$ cat config.mk
export PLATFORM = ihp-sg13g2
export DESIGN_NAME = seq_detector_mealy_flat
export DESIGN_NICKNAME = d
export VERILOG_FILES = /design/src/rtl/seq_detector_mealy_if.sv /design/src/rtl/seq_detector_mealy.sv /design/src/flat_wrapper.sv
export SDC_FILE = /design/constraint.sdc
export NUM_CORES = 1
export LEC_CHECK = 0
export ABC_AREA = 1
export CAP_MARGIN = 5
export CELL_PAD_IN_SITES_DETAIL_PLACEMENT = 1
export CELL_PAD_IN_SITES_GLOBAL_PLACEMENT = 1
export CORE_AREA = 22 22 85 88
export CTS_BUF_LIST = sg13g2_buf_4
export CTS_CLUSTER_DIAMETER = 150
export CTS_CLUSTER_SIZE = 6
export DETAILED_ROUTE_END_ITERATION = 10
export DIE_AREA = 0 0 107 110
export DONT_BUFFER_PORTS = 1
export PLACE_DENSITY = 0.58
export RECOVER_POWER = 25
export REMOVE_ABC_BUFFERS = 1
export SETUP_SLACK_MARGIN = 0.05
export SYNTH_ARGS = -nofsm -noshare
export SYNTH_HDL_FRONTEND = slang
export SYNTH_SLANG_ARGS = --single-unit
$ cat constraint.sdc
create_clock -name clk -period 2.4 [get_ports clk]
set_input_delay 0.48 -clock clk [delete_from_list [all_inputs] [get_ports clk]]
set_output_delay 0.48 -clock clk [all_outputs]
set_load 0.02 [all_outputs]
$ cat src/rtl/seq_detector_mealy_if.sv
// Stream/status bundle of the serial sequence detector: the stream side drives
// en/w/overlap/clr_cnt, the detector returns the match flag and counter.
interface seq_detector_mealy_if #(
    parameter int CNT_W = 8
);
    logic             en;
    logic             w;
    logic             overlap;
    logic             clr_cnt;
    logic             z;
    logic             z_q;
    logic [CNT_W-1:0] match_cnt;
    logic             cnt_sat;

    modport master (
        output en,
        output w,
        output overlap,
        output clr_cnt,
        input  z,
        input  z_q,
        input  match_cnt,
        input  cnt_sat
    );

    modport slave (
        input  en,
        input  w,
        input  overlap,
        input  clr_cnt,
        output z,
        output z_q,
        output match_cnt,
        output cnt_sat
    );
endinterface

$ cat src/rtl/seq_detector_mealy.sv
// Mealy serial detector for an arbitrary N-bit pattern (KMP automaton) with
// overlap select, clock enable, saturating match counter and registered flag.
module seq_detector_mealy #(
    parameter int             N       = 4,
    parameter logic [N-1:0]   PATTERN = 4'b1101,
    parameter int             CNT_W   = 8
) (
    input  logic                 clk,
    input  logic                 resetn,
    seq_detector_mealy_if.slave  bus
);

    localparam int SW = (N <= 2) ? 1 : $clog2(N);
    localparam int NS = 1 << SW;

    // Bit i of the received pattern (i=0 is the first bit on the wire).
    function automatic logic pat_bit(input int i);
        return PATTERN[N-1-i];
    endfunction

    // Longest proper prefix of the pattern that is a suffix of prefix(s)+b.
    // Only called for s in 0..N-1 with the full-match case excluded by the FSM.
    function automatic int delta_fn(input int s, input int b);
        int   best;
        int   j;
        logic ok;
        logic t_bit;
        best = 0;
        for (int k = 1; k <= N - 1; k++) begin
            if (k <= s + 1) begin
                ok = 1'b1;
                for (int i = 0; i < k; i++) begin
                    j     = s + 1 - k + i;
                    t_bit = (j == s) ? (b != 0) : pat_bit(j);
                    if (t_bit != pat_bit(i)) begin
                        ok = 1'b0;
                    end
                end
                if (ok) begin
                    best = k;
                end
            end
        end
        return best;
    endfunction

    // Longest proper border of the whole pattern: restart point after an
    // overlapping match.
    function automatic int border_fn();
        int   best;
        logic ok;
        best = 0;
        for (int k = 1; k <= N - 1; k++) begin
            ok = 1'b1;
            for (int i = 0; i < k; i++) begin
                if (pat_bit(i) != pat_bit(N - k + i)) begin
                    ok = 1'b0;
                end
            end
            if (ok) begin
                best = k;
            end
        end
        return best;
    endfunction

    localparam int           BORDER   = border_fn();
    localparam logic [SW-1:0] BORDER_S = SW'(BORDER);
    localparam logic [SW-1:0] LAST_S   = SW'(N - 1);

    // Next-state tables, one entry per encoding; unused encodings map to 0.
    logic [SW-1:0] next0 [NS];
    logic [SW-1:0] next1 [NS];

    generate
        for (genvar gi = 0; gi < NS; gi++) begin : g_table
            if (gi < N) begin : g_used
                localparam int D0 = delta_fn(gi, 0);
                localparam int D1 = delta_fn(gi, 1);
                assign next0[gi] = SW'(D0);
                assign next1[gi] = SW'(D1);
            end else begin : g_unused
                assign next0[gi] = '0;
                assign next1[gi] = '0;
            end
        end
    endgenerate

    logic [SW-1:0]    state_reg;
    logic [SW-1:0]    state_next;
    logic             match;
    logic             z_q_reg;
    logic [CNT_W-1:0] cnt_reg;
    logic [CNT_W-1:0] cnt_next;
    logic             sat_reg;
    logic             sat_next;

    always_ff @(posedge clk or negedge resetn) begin
        if (!resetn) begin
            state_reg <= '0;
        end else begin
            state_reg <= state_next;
        end
    end

    always_comb begin
        match      = 1'b0;
        state_next = state_reg;
        if (bus.en) begin
            if ((state_reg == LAST_S) && (bus.w == PATTERN[0])) begin
                match      = 1'b1;
                state_next = bus.overlap ? BORDER_S : '0;
            end else if (bus.w) begin
                state_next = next1[state_reg];
            end else begin
                state_next = next0[state_reg];
            end
        end
    end

    // A clear wins over a coincident match; the match is simply not counted.
    always_comb begin
        cnt_next = cnt_reg;
        sat_next = sat_reg;
        if (bus.clr_cnt) begin
            cnt_next = '0;
            sat_next = 1'b0;
        end else begin
            if (match && (cnt_reg != {CNT_W{1'b1}})) begin
                cnt_next = cnt_reg + CNT_W'(1);
            end
            sat_next = sat_reg | (cnt_next == {CNT_W{1'b1}});
        end
    end

    always_ff @(posedge clk or negedge resetn) begin
        if (!resetn) begin
            z_q_reg <= 1'b0;
            cnt_reg <= '0;
            sat_reg <= 1'b0;
        end else begin
            z_q_reg <= match;
            cnt_reg <= cnt_next;
            sat_reg <= sat_next;
        end
    end

    assign bus.z         = match;
    assign bus.z_q       = z_q_reg;
    assign bus.match_cnt = cnt_reg;
    assign bus.cnt_sat   = sat_reg;

endmodule

$ cat src/flat_wrapper.sv
// flat-port wrapper written by rule: the top's interface ports become plain ports
module seq_detector_mealy_flat 
#(
    parameter int             N       = 4,
    parameter logic [N-1:0]   PATTERN = 4'b1101,
    parameter int             CNT_W   = 8
)
  (clk, resetn, bus_en, bus_w, bus_overlap, bus_clr_cnt, bus_z, bus_z_q, bus_match_cnt, bus_cnt_sat);
  seq_detector_mealy_if #(.CNT_W(CNT_W)) bus_i ();
  input  logic clk;
  input  logic resetn;
  input wire logic [$bits(bus_i.en)-1:0] bus_en;
  input wire logic [$bits(bus_i.w)-1:0] bus_w;
  input wire logic [$bits(bus_i.overlap)-1:0] bus_overlap;
  input wire logic [$bits(bus_i.clr_cnt)-1:0] bus_clr_cnt;
  output wire logic [$bits(bus_i.z)-1:0] bus_z;
  output wire logic [$bits(bus_i.z_q)-1:0] bus_z_q;
  output wire logic [$bits(bus_i.match_cnt)-1:0] bus_match_cnt;
  output wire logic [$bits(bus_i.cnt_sat)-1:0] bus_cnt_sat;
  assign bus_i.en = bus_en;
  assign bus_i.w = bus_w;
  assign bus_i.overlap = bus_overlap;
  assign bus_i.clr_cnt = bus_clr_cnt;
  assign bus_z = bus_i.z;
  assign bus_z_q = bus_i.z_q;
  assign bus_match_cnt = bus_i.match_cnt;
  assign bus_cnt_sat = bus_i.cnt_sat;
  seq_detector_mealy #(.N(N), .PATTERN(PATTERN), .CNT_W(CNT_W)) u_core (.clk(clk), .resetn(resetn), .bus(bus_i));
endmodule
==> run summary, run 1 <==
Once the clock tree was built, the resizer swapped 0 gates to a different size. The repair_antennas step left the layout with diodes totalling 0. The worst register-to-register path begins at u_core.state_reg[1]. The number of flip-flops and latches in the synthesized netlist came out at 12.

The routed design could run at a clock period as short as 1.400 ns. After synthesis, flip-flops and latches occupy 55.29% of the total area. The post-synthesis cell type count was 17; the first-pass GRT wire length was 3153 um.

The design received a total of 0 well taps at floorplan. The overall routing resource usage is 2.606%, and the number of buffers inserted by port buffering is 0. The post-detailed-routing wire length was 2106 um.

Clock skew on the completed layout was measured at 0.001004 ns. The post-synthesis instance total is 69, and the final critical-path setup slack is 1.000 ns. From synthesis to final layout, the design area changed by 4.095%. The core box area was 0.004041 mm^2; the wire length per cell was 29.25 um. The top cell types in the final layout, fill and taps aside, are 12 x sg13g2_dfrbpq_1, 11 x sg13g2_inv_1, 10 x sg13g2_nand2_1.

Across all hold checks on the routed design, the worst slack comes to 0.3048 ns. The tools report the final instance area as 0.001107 mm^2. The achievable frequency is 714.3 MHz.

The logs give 0 for the setup fix buffers added after clock tree synthesis and 12 for the number of clock sinks. TritonCTS built the clock tree. The final number of hold-violating endpoints came out at 0.

In this run the core area contains 17 standard-cell rows. The maximum level of the CTS H-tree is 1, and the largest fanout of any net on the critical path is 6. Pin placement for this block handled 17 I/O pins. The run gives 0 as the setup-violating endpoint count in the final report. In the final layout, the share of cells above drive strength 1 is 12.50%. The worst path required time is 2.46 ns, and the setup slack after placement is 0.8380 ns. The die extent in y is 110 um. The clock-pin slew on the worst setup and hold paths is 0.04 ns.

The logs give 89.72% for the relative max-transition margin and 26.31% for the initial core utilization. The run gives 1674 um as the final HPWL from detailed placement. In this run the most critical hold path is launched from u_core.state_reg[0]. The tool flagged a number of max-cap violations equal to 0.

The final cell count without fillers is 72. The number of buffers between clock root and the deepest sink was 2. The floorplan step defined a die boundary enclosing 0.01177 mm^2.

The tools report the number of max-fanout violations in the final report as 0. The logs give 0 for the post-route antenna net violation count and 1.09 ns for the flop-to-flop setup slack. The run finished with clean final reports. The critical path is of the input pin to flop type.

For this design, the CTS-stage hold fixing added 0 buffers. Leaving out fill and tap cells, the most frequent cell in the layout is sg13g2_dfrbpq_1. The run gives 478 as the via count of the first global-routing pass. Of the available clock period, the critical path in the final layout requires 58.33%. Across the VDD grid, the largest voltage drop is 1.429 mV. The class of the tightest hold or removal check is flop to flop.

After layout, the design draws a total of 0.4344 mW. The max-slew violation count was 0. Using the TritonRoute via totals, the vias-per-cell ratio works out to 6.250. For the clock latency on the worst-skew pair, the log shows 0.17 ns. Data arrives at the worst endpoint at 1.46 ns. STA classifies the critical path startpoint as an input pin. The number of flip-flops under the largest register name is 8, and the number of cells after detailed placement is 69. The x dimension of the die works out to 107 um. The number of synthesis warnings came out at 1.

In this run the critical register-to-register path is captured at u_core.bus.match_cnt[6]. For this run, the share of the core covered by cells in the final layout is 27.39%. The worst-margin pin slew was 0.2577 ns; the ratio of total power to cell area was 392.5 mW/mm^2.

For this run, the post-layout net count is 80. After detailed routing, the number of remaining DRC violations is 0. In this run the cell area measured after placement is 0.001063 mm^2.

The worst setup path is captured at a flop. For this run the aggregate overflow at the end of global routing stands at 0. Along the worst hold path, the cell count comes to 2. The first detailed-routing pass took 4 iterations.

The congestion estimate from routability-driven global placement came to 0.4855. In this run the clock root is driven by a sg13g2_buf_4. The detailed router finished its first iteration with 23 violations. The average instance in the mapped netlist occupies 15.41 um^2. The logs give 177.0 nW for the standby leakage power and 0 for the number of antenna violations at the first check in global routing. The worst min-delay path endpoint is u_core.state_reg[0]. Entering global routing, the biggest net connects 13 pins. The routed via count was 450; the cell area after technology mapping was 0.001063 mm^2. In the final timing run, aggregate negative setup slack is 0 ns. The number of cells on the worst reg-to-reg path is 7. The tools report the clock buffer count from CTS as 3. Setup repair after global routing left no endpoint under its margin.
[routing by layer]
metal / vias up / wire length [um] / GRT usage (%)
Metal1: 236 / - / -
Metal2: 210 / 1038 / 5.719
Metal3: 4 / 1047 / 4.777
Metal4: 0 / 20 / 0
Metal5: - / 0 / 0
[layout make-up]
class	count	area, um^2
fill	313	2934
sequential	12	587.9
multi-input combinational	46	415.5
inverter	11	59.88
clock buffer	3	43.55
[where the power goes]
group | switching [mW] | internal [mW] | total (mW)
sequential | 0.0118 | 0.300 | 0.311
combinational | 0.0239 | 0.0127 | 0.0366
clock | 0.0401 | 0.0460 | 0.0862
[synth_stat cells]
cell,n,area (um^2)
sg13g2_nand3_1,6,54.43
sg13g2_nor2_1,7,50.80
sg13g2_inv_1,11,59.88
sg13g2_and2_1,1,9.072
sg13g2_nor2b_2,1,12.70
sg13g2_nand2b_1,2,18.14
sg13g2_nand4_1,1,10.89
sg13g2_a21oi_1,7,63.50
sg13g2_o21ai_1,2,18.14
sg13g2_nor3_1,2,18.14
sg13g2_dfrbpq_1,12,587.9
sg13g2_nand2_2,2,21.77
sg13g2_nor3_2,1,16.33
sg13g2_and3_1,1,12.70
sg13g2_nand2_1,10,72.58
sg13g2_xor2_1,1,14.52
sg13g2_nor2_2,2,21.77
[worst max path at each step]
stage	start	to	slack [ns]	cells past startpoint
global route	bus_en	u_core.bus.match_cnt[6]	0.89	8
finish	bus_en	u_core.bus.match_cnt[6]	1.0	7
global placement	bus_en	u_core.bus.match_cnt[6]	0.88	7
floorplan	bus_en	u_core.bus.match_cnt[6]	1.01	8
CTS	bus_en	u_core.bus.match_cnt[6]	0.99	8
detailed placement	bus_en	u_core.bus.match_cnt[6]	0.84	7
[critical path, cell delays in order]
cell and delay, ns:
sg13g2_nand2_2 0.07, sg13g2_nor2_2 0.20, sg13g2_nand4_1 0.30, sg13g2_nor3_2 0.18, sg13g2_nand3_1 0.14, sg13g2_nand2_1 0.07
sg13g2_nor2_2 0.03
[kinds of logic (layout without fill, tap and decap cells)]
| logic type | Yosys count | after routing | share of synthesized area, % |
|---|---|---|---|
| DFF | 12 | 12 | 55.29 |
| AOI/OAI and AO/OA | 9 | 9 | 7.679 |
| xor gates and xnor gates | 1 | 1 | 1.365 |
| buffers and inverters | 11 | 14 | 5.631 |
| and+or+nand+nor | 36 | 36 | 30.03 |
Power figures use the tool's default switching activity.
==> run 2, diff against run 1 <==
PLACE_DENSITY = 0.6   (was 0.58)
clock period = 1.13 ns   (was 2.4 ns; I/O delays follow)
==> run summary, run 2 (synthesis gave the netlist of run 1 again) <==
The worst setup path is launched from a flop. The count of antenna diodes in the layout is 0 (unchanged). The share of cells above drive strength 1 was 23.66% (+11 points).

The logs give 93 (+29%) for the final cell count without fillers and 0 (unchanged) for the number of max-fanout violations in the final report. The area enclosed by the die boundary is 0.01177 mm^2 (unchanged), and the final HPWL from detailed placement is 1759 um (+5.1%). The post-detailed-routing wire length came out at 2210 um (+4.9%). The logs give 17 (unchanged) for the count of boundary I/O pins and 0 (unchanged) for the final number of hold-violating endpoints. The clock buffer count from CTS was 3 (unchanged). The ratio of total power to cell area came out at 737.8 mW/mm^2 (+88%). The number of buffers inserted by port buffering is 0 (unchanged), and the hold buffer count at CTS is 0 (unchanged).

The per-cell via count in the routed design was 5.323 (-15%). The critical path goes through nand2_2 > nor2_2 > nand4_1 > buf_1 > o21ai_1 > nand3_1 > nand2_1. The combinational fraction of design power was 11.1% (+2.7 points). For the standby leakage power, the log shows 164.4 nW (-7.1%). The leading cell type in the layout, fill and taps excluded was sg13g2_buf_1.

The number of cells after detailed placement is 80 (+16%), and the switching share of power is 17.76% (+0.30 points). The number of flip-flops under the largest register name works out to 8 (unchanged). The pin count of the biggest net entering global routing was 13 (unchanged). The top cell types in the final layout, fill and taps aside, are 20 x sg13g2_buf_1, 10 x sg13g2_inv_1, 7 x sg13g2_a21oi_1, 7 x sg13g2_dfrbpq_1. The residual DRC count came out at 0 (unchanged). Among all stages on the critical path, the largest delay is contributed by sg13g2_dfrbpq_2. The clock-pin slew on the worst setup and hold paths is 0.05 ns (about the same).

The logs give 0.004041 mm^2 (unchanged) for the core box area and 1.10 ns (-0.36 ns) for the data arrival at the endpoint of the critical path. The area growth from synthesis to layout came out at 21.67%. The detailed-router iteration count before antenna repair is 4 (unchanged). The run finished with clean final reports. The number of buffers between clock root and the deepest sink was 2 (unchanged). The post-route antenna net violation count is 0 (unchanged), and the relative max-transition margin is 93.32% (+3.6 points). The tools report the register share of total power as 69.4% (-2.3 points). The run gives 495 (+10%) as the routed via count. The first-pass GRT wire length is 3405 um (+8.0%), and the worst path required time is 1.19 ns (-1.27 ns). The nature of the critical path endpoint is a flop. The delay contributed by the slowest stage of the critical path was 0.19 ns (-0.11 ns). The worst setup path startpoint is u_core.state_reg[0].

For the largest clock skew in the final design, the log shows 0.003985 ns (+0.002981 ns). The max-slew violation count came out at 0 (unchanged). For the post-route worst hold slack, the log shows 0.1057 ns (-0.1991 ns). The critical path in this run is classified as flop to flop.

For the number of clock sinks, the log shows 12 (unchanged). For the number of tap cells added at floorplan, the log shows 0 (unchanged). The net count reported at finish is 101 (+26%), and the final cycle utilization of the critical path is 92.09%. The run gives 19.5% (-0.4 points) as the clock share of power. The via count of the first global-routing pass was 533 (+12%); the cell count of the worst hold path was 1 (-1). The clock latency on the worst-skew pair is 0.17 ns (about the same), and the initial core utilization is 26.31% (unchanged). The x dimension of the die works out to 107 um (unchanged). In this run the critical register-to-register path is launched from u_core.state_reg[0]. The run gives 1 (unchanged) as the maximum level of the CTS H-tree.

Overall routing resource usage: 2.732% (+0.13 points). Setup repair after global routing could not meet its margin everywhere. The number of antenna violations at the first check in global routing was 0 (unchanged); the worst-margin pin slew was 0.1674 ns (-0.09032 ns). The die extent in y came out at 110 um (unchanged). The largest fanout of any net on the critical path came out at 4 (-2).

In this run the most critical hold path is launched from bus_clr_cnt. Sum of overflow across all layers after global routing: 0 (unchanged). The reported net switching power is 0.1695 mW (+120%), and the max-cap check violation count is 0 (unchanged).

For the worst ir drop on vdd, the log shows 1.863 mV (+30%). The final core area utilization is 32.02% (+4.6 points), and the wire length per cell is 23.76 um (-19%). Based on the critical path, the design can be clocked at up to 961.0 MHz.

Counting I/O delays and the setup requirement, the final critical path takes 1.041 ns. The tools report the cell row count as 17 (unchanged). The weighted congestion reported at the end of routability-driven placement is 0.5069 (+4.4%), and the depth of the most critical reg-to-reg path is 7 (unchanged).

The cell sitting at the root of the clock tree is a sg13g2_buf_4. The class of the tightest hold or removal check is input pin to flop. The tools report the initial detailed-routing violation count as 15 (-35%). TritonCTS built the clock tree. Cell-internal power: 0.7848 mW (+120%). The setup-violating endpoint count in the final report is 0 (unchanged).
## run 2: layout make-up
type                       instances  area, um^2
fill                             319        2747
sequential                        12       596.9
multi-input combinational         46       437.3
timing repair buffer              21       154.2
inverter                          11       61.69
clock buffer                       3       43.55
## run 2: final timing paths
check,end,slack (ns)
setup / recovery,u_core.bus.cnt_sat,0.09
hold reg to reg,u_core.state_reg[0],0.31
max in group asynchronous,u_core.bus.match_cnt[0],0.96
hold / removal,u_core.bus.match_cnt[7],0.11
min in group asynchronous,u_core.bus.match_cnt[3],0.15
setup reg to reg,u_core.bus.cnt_sat,0.09
## run 2: per-stage QoR
stage          total power, mW  setup TNS, ns  cell area [um^2]  setup slack, ns
2_1_floorplan           0.7261      -0.003451              1063        -0.003451
3_3_place_gp            0.7467              0              1143          0.06461
3_5_place_dp            0.7526              0              1143          0.03769
4_1_cts                 0.9352              0              1187          0.06224
5_1_grt                 0.9956              0              1294         0.009630
6_report                0.9545              0              1294          0.08940
## run 2: what timing repair did
action                                  4_1_cts  5_1_grt
gates resized for setup                       0       13
hold endpoints to repair                      0        0
endpoints found under the setup margin        0        6
setup buffers                                 0       10
## run 2: power by group through the flow
stage	Sequential, mW	Combinational (mW)	Clock (mW)
floorplan	0.664	0.0621	0
detailed placement	0.663	0.0899	0
finish	0.662	0.106	0.186
global route	0.667	0.122	0.207
global placement	0.662	0.0846	0
CTS	0.655	0.0900	0.190
## run 2: worst max-delay path: cells and delay by family (launching register included)
family / cells / cell delay (ns)
AOI/OAI and AO/OA: 1 / 0.13
buffers and inverters: 1 / 0.13
DFF: 1 / 0.19
and+or+nand+nor: 5 / 0.47
## run 2: per-layer routing
layer / up-vias / share of wire (%) / routed length, um / GRT usage [%]
Metal5: - / 0 / 0 / 0
Metal4: 0 / 0 / 0 / 0
Metal3: 0 / 49 / 1093 / 5.287
Metal1: 279 / - / - / -
Metal2: 216 / 50 / 1116 / 5.637
==> run 3, diff against run 2 <==
PLACE_DENSITY = 0.58   (was 0.6)
clock period = 1.2 ns   (was 1.13 ns; I/O delays follow)
==> run summary, run 3 (synthesis gave the netlist of run 1 again) <==
The worst-margin pin slew came out at 0.1462 ns (-0.02113 ns). The residual DRC count is 0 (unchanged). The final core area utilization was 30.09% (-1.9 points).

The tools report the clock buffer count from CTS as 3 (unchanged). The logs give 1764 um (+0.28%) for the final HPWL from detailed placement and 20.3% (+0.8 points) for the clock share of power. The accumulated negative setup slack was 0 ns (unchanged); the first-pass GRT wire length was 3362 um (-1.3%).

The core box area was 0.004041 mm^2 (unchanged); the number of buffers inserted by port buffering was 0 (unchanged). Minimum clock period after layout: 1.055 ns (+0.01423 ns). The number of tap cells added at floorplan came out at 0 (unchanged). The number of flip-flops under the largest register name came out at 8 (unchanged). The net count reported at finish was 94 (-6.9%); the combinational fraction of design power was 10.2% (-0.9 points). The switching share of power is 18.22% (+0.46 points), and the post-detailed-routing wire length is 2245 um (+1.6%).

The final number of hold-violating endpoints is 0 (unchanged), and the worst path required time is 1.26 ns (+0.07 ns). The run finished with clean final reports. The run gives 0.1616 mW (-4.7%) as the reported net switching power.

The worst setup path startpoint is u_core.state_reg[1]. The sum of overflow across all layers after global routing is 0 (unchanged), and the area enclosed by the die boundary is 0.01177 mm^2 (unchanged). X dimension of the die: 107 um (unchanged). The delay contributed by the slowest stage of the critical path is 0.20 ns (about the same), and the count of boundary I/O pins is 17 (unchanged). Per-cell via count in the routed design: 5.814 (+9.2%). The wire length per cell works out to 26.10 um (+9.9%). STA classifies the critical path startpoint as a flop. For the maximum level of the CTS H-tree, the log shows 1 (unchanged). Compared with the post-synthesis result, the final layout area differs by 14.33%.

Worst setup path category: flop to flop. The tools report the initial core utilization as 26.31% (unchanged). The post-route antenna net violation count was 0 (unchanged). The run gives 0 (unchanged) as the hold buffer count at CTS.

The relative max-transition margin came out at 94.17% (+0.84 points). For this design, the slowest cell found on the critical path is sg13g2_dfrbpq_1. The number of clock sinks came out at 12 (unchanged). The startpoint identified for the worst hold timing path is bus_clr_cnt. The library cells used most frequently in the layout, excluding fill and tap cells, are 13 x sg13g2_buf_1, 11 x sg13g2_inv_1, 11 x sg13g2_dfrbpq_1. The nature of the critical path endpoint is a flop. The largest clock skew in the final design is 0.0006808 ns (-0.003304 ns), and the count of antenna diodes in the layout is 0 (unchanged). Metal4 wire length: 10 um (+10 um).

The area of the multi-input gates came out at 419.1 um^2 (-4.1%). Leading cell type in the layout, fill and taps excluded: sg13g2_buf_1. The worst ir drop on vdd was 1.703 mV (-8.6%). TritonCTS built the clock tree. The ratio of total power to cell area is 729.8 mW/mm^2 (-1.1%), and the achievable frequency is 948.0 MHz (-1.3%). The clock-pin slew on the worst setup and hold paths is 0.05 ns (about the same).

The startpoint identified for the worst register-to-register timing path is u_core.state_reg[1]. The largest fanout of any net on the critical path is 4 (unchanged), and the standby leakage power is 172.4 nW (+4.9%). The share of cells above drive strength 1 was 13.95% (-9.7 points).

The run gives 2.795% (+0.063 points) as the overall routing resource usage. Setup repair after global routing left no endpoint under its margin. The initial detailed-routing violation count came out at 14 (-1). The final cycle utilization of the critical path was 87.90% (-4.2 points); the routed via count was 500 (+1.0%). Routed length on Metal3: 1137 um (+4.0%). Cell-internal power: 0.7254 mW (-7.6%). The area taken by flip-flops and latches is 589.7 um^2 (-1.2%).

Number of max-fanout violations in the final report: 0 (unchanged). The tools report the pin count of the biggest net entering global routing as 13 (unchanged). Max-slew violation count: 0 (unchanged). The run gives 1.11 ns (about the same) as the data arrival at the endpoint of the critical path. The detailed-router iteration count before antenna repair was 3 (-1); the weighted congestion reported at the end of routability-driven placement was 0.4878 (-3.8%). For the number of buffers between clock root and the deepest sink, the log shows 2 (unchanged). The max-cap check violation count is 0 (unchanged).

The clock latency on the worst-skew pair came out at 0.17 ns (about the same). The class of the tightest hold or removal check is input pin to flop. The tools report the via count of the first global-routing pass as 515 (-3.4%). The setup-violating endpoint count in the final report came out at 0 (unchanged). The fill cell instance count of the final layout is 304 (-4.7%). The run gives 0 (unchanged) as the number of antenna violations at the first check in global routing.

The die extent in y works out to 110 um (unchanged). The logs give 17 (unchanged) for the cell row count and 1096 um (-1.8%) for the routed length on Metal2. Walking the worst path, the cells encountered are nand2_2 > nor2_2 > nand4_1 > buf_2 > buf_1 > o21ai_1 > nand3_1 > nand2_1. In this run the clock root is driven by a sg13g2_buf_4. For the register share of total power, the log shows 69.5% (about the same).
[run 3: cell types whose count changed in the layout (fill, tap and decap cells not counted)]
| cell | previous run | this run |
|---|---|---|
| sg13g2_dfrbpq_2 | 5 | 1 |
| sg13g2_nand2_1 | 6 | 9 |
| sg13g2_inv_2 | 1 | 0 |
| sg13g2_dfrbpq_1 | 7 | 11 |
| sg13g2_nor2_1 | 5 | 7 |
| sg13g2_nand2_2 | 6 | 3 |
| sg13g2_buf_1 | 20 | 13 |
| sg13g2_inv_1 | 10 | 11 |
| sg13g2_nor2_2 | 4 | 2 |
[run 3: through the flow]
stage               instances  hold WS [ns]  instance area, um^2  power, mW  worst slack, ns
detailed placement         79        0.2978                 1136     0.7062          0.03114
global placement           79        0.2934                 1136     0.7009          0.07520
CTS                        82        0.1126                 1179     0.8861          0.05380
global route               86        0.1038                 1216     0.9207          0.04192
finish                     86        0.1146                 1216     0.8872           0.1452
floorplan                  69        0.2796                 1063     0.6837          0.05255
[run 3: worst paths after layout]
path	to	slack (ns)	cells past startpoint
setup / recovery	u_core.bus.cnt_sat	0.15	8
hold / removal	u_core.bus.match_cnt[7]	0.11	1
setup reg to reg	u_core.bus.cnt_sat	0.15	8
hold reg to reg	u_core.state_reg[0]	0.31	2
max in group asynchronous	u_core.bus.match_cnt[1]	1.02	0
min in group asynchronous	u_core.bus.match_cnt[2]	0.16	0
[run 3: power by group through the flow]
stage                     clock network [mW]  registers (mW)  logic (mW)
after global routing                   0.200           0.620      0.0999
after floorplan                            0           0.625      0.0584
after detailed placement                   0           0.625      0.0816
after CTS                              0.187           0.617      0.0821
final                                  0.180           0.617      0.0902
after global placement                     0           0.623      0.0777
[run 3: layout make-up]
cell class	count	share of cell area [%]
sequential	12	48.51
multi-input combinational	46	34.48
inverter	11	4.925
timing repair buffer	14	8.507
clock buffer	3	3.582
[run 3: critical path, delay by kind of cell (launching register included)]
| kind | cells | cell delay (ns) |
|---|---|---|
| flip-flops | 1 | 0.20 |
| buffers and inverters | 2 | 0.21 |
| AO/OA/AOI/OAI | 1 | 0.12 |
| AND/OR/NAND/NOR | 5 | 0.41 |
[run 3: what timing repair did]
action,in CTS,in global routing
setup endpoints to repair,0,6
gates resized for setup,0,2
setup buffers,0,4
[run 3: per-layer routing]
layer   global-route usage (%)  part of all wire [%]  vias to the layer above
Metal1                       -                     -                      267
Metal2                   6.005                    49                      231
Metal3                   5.223                    51                        2
Metal4                       0                  0.45                        0
Metal5                       0                     0                        -
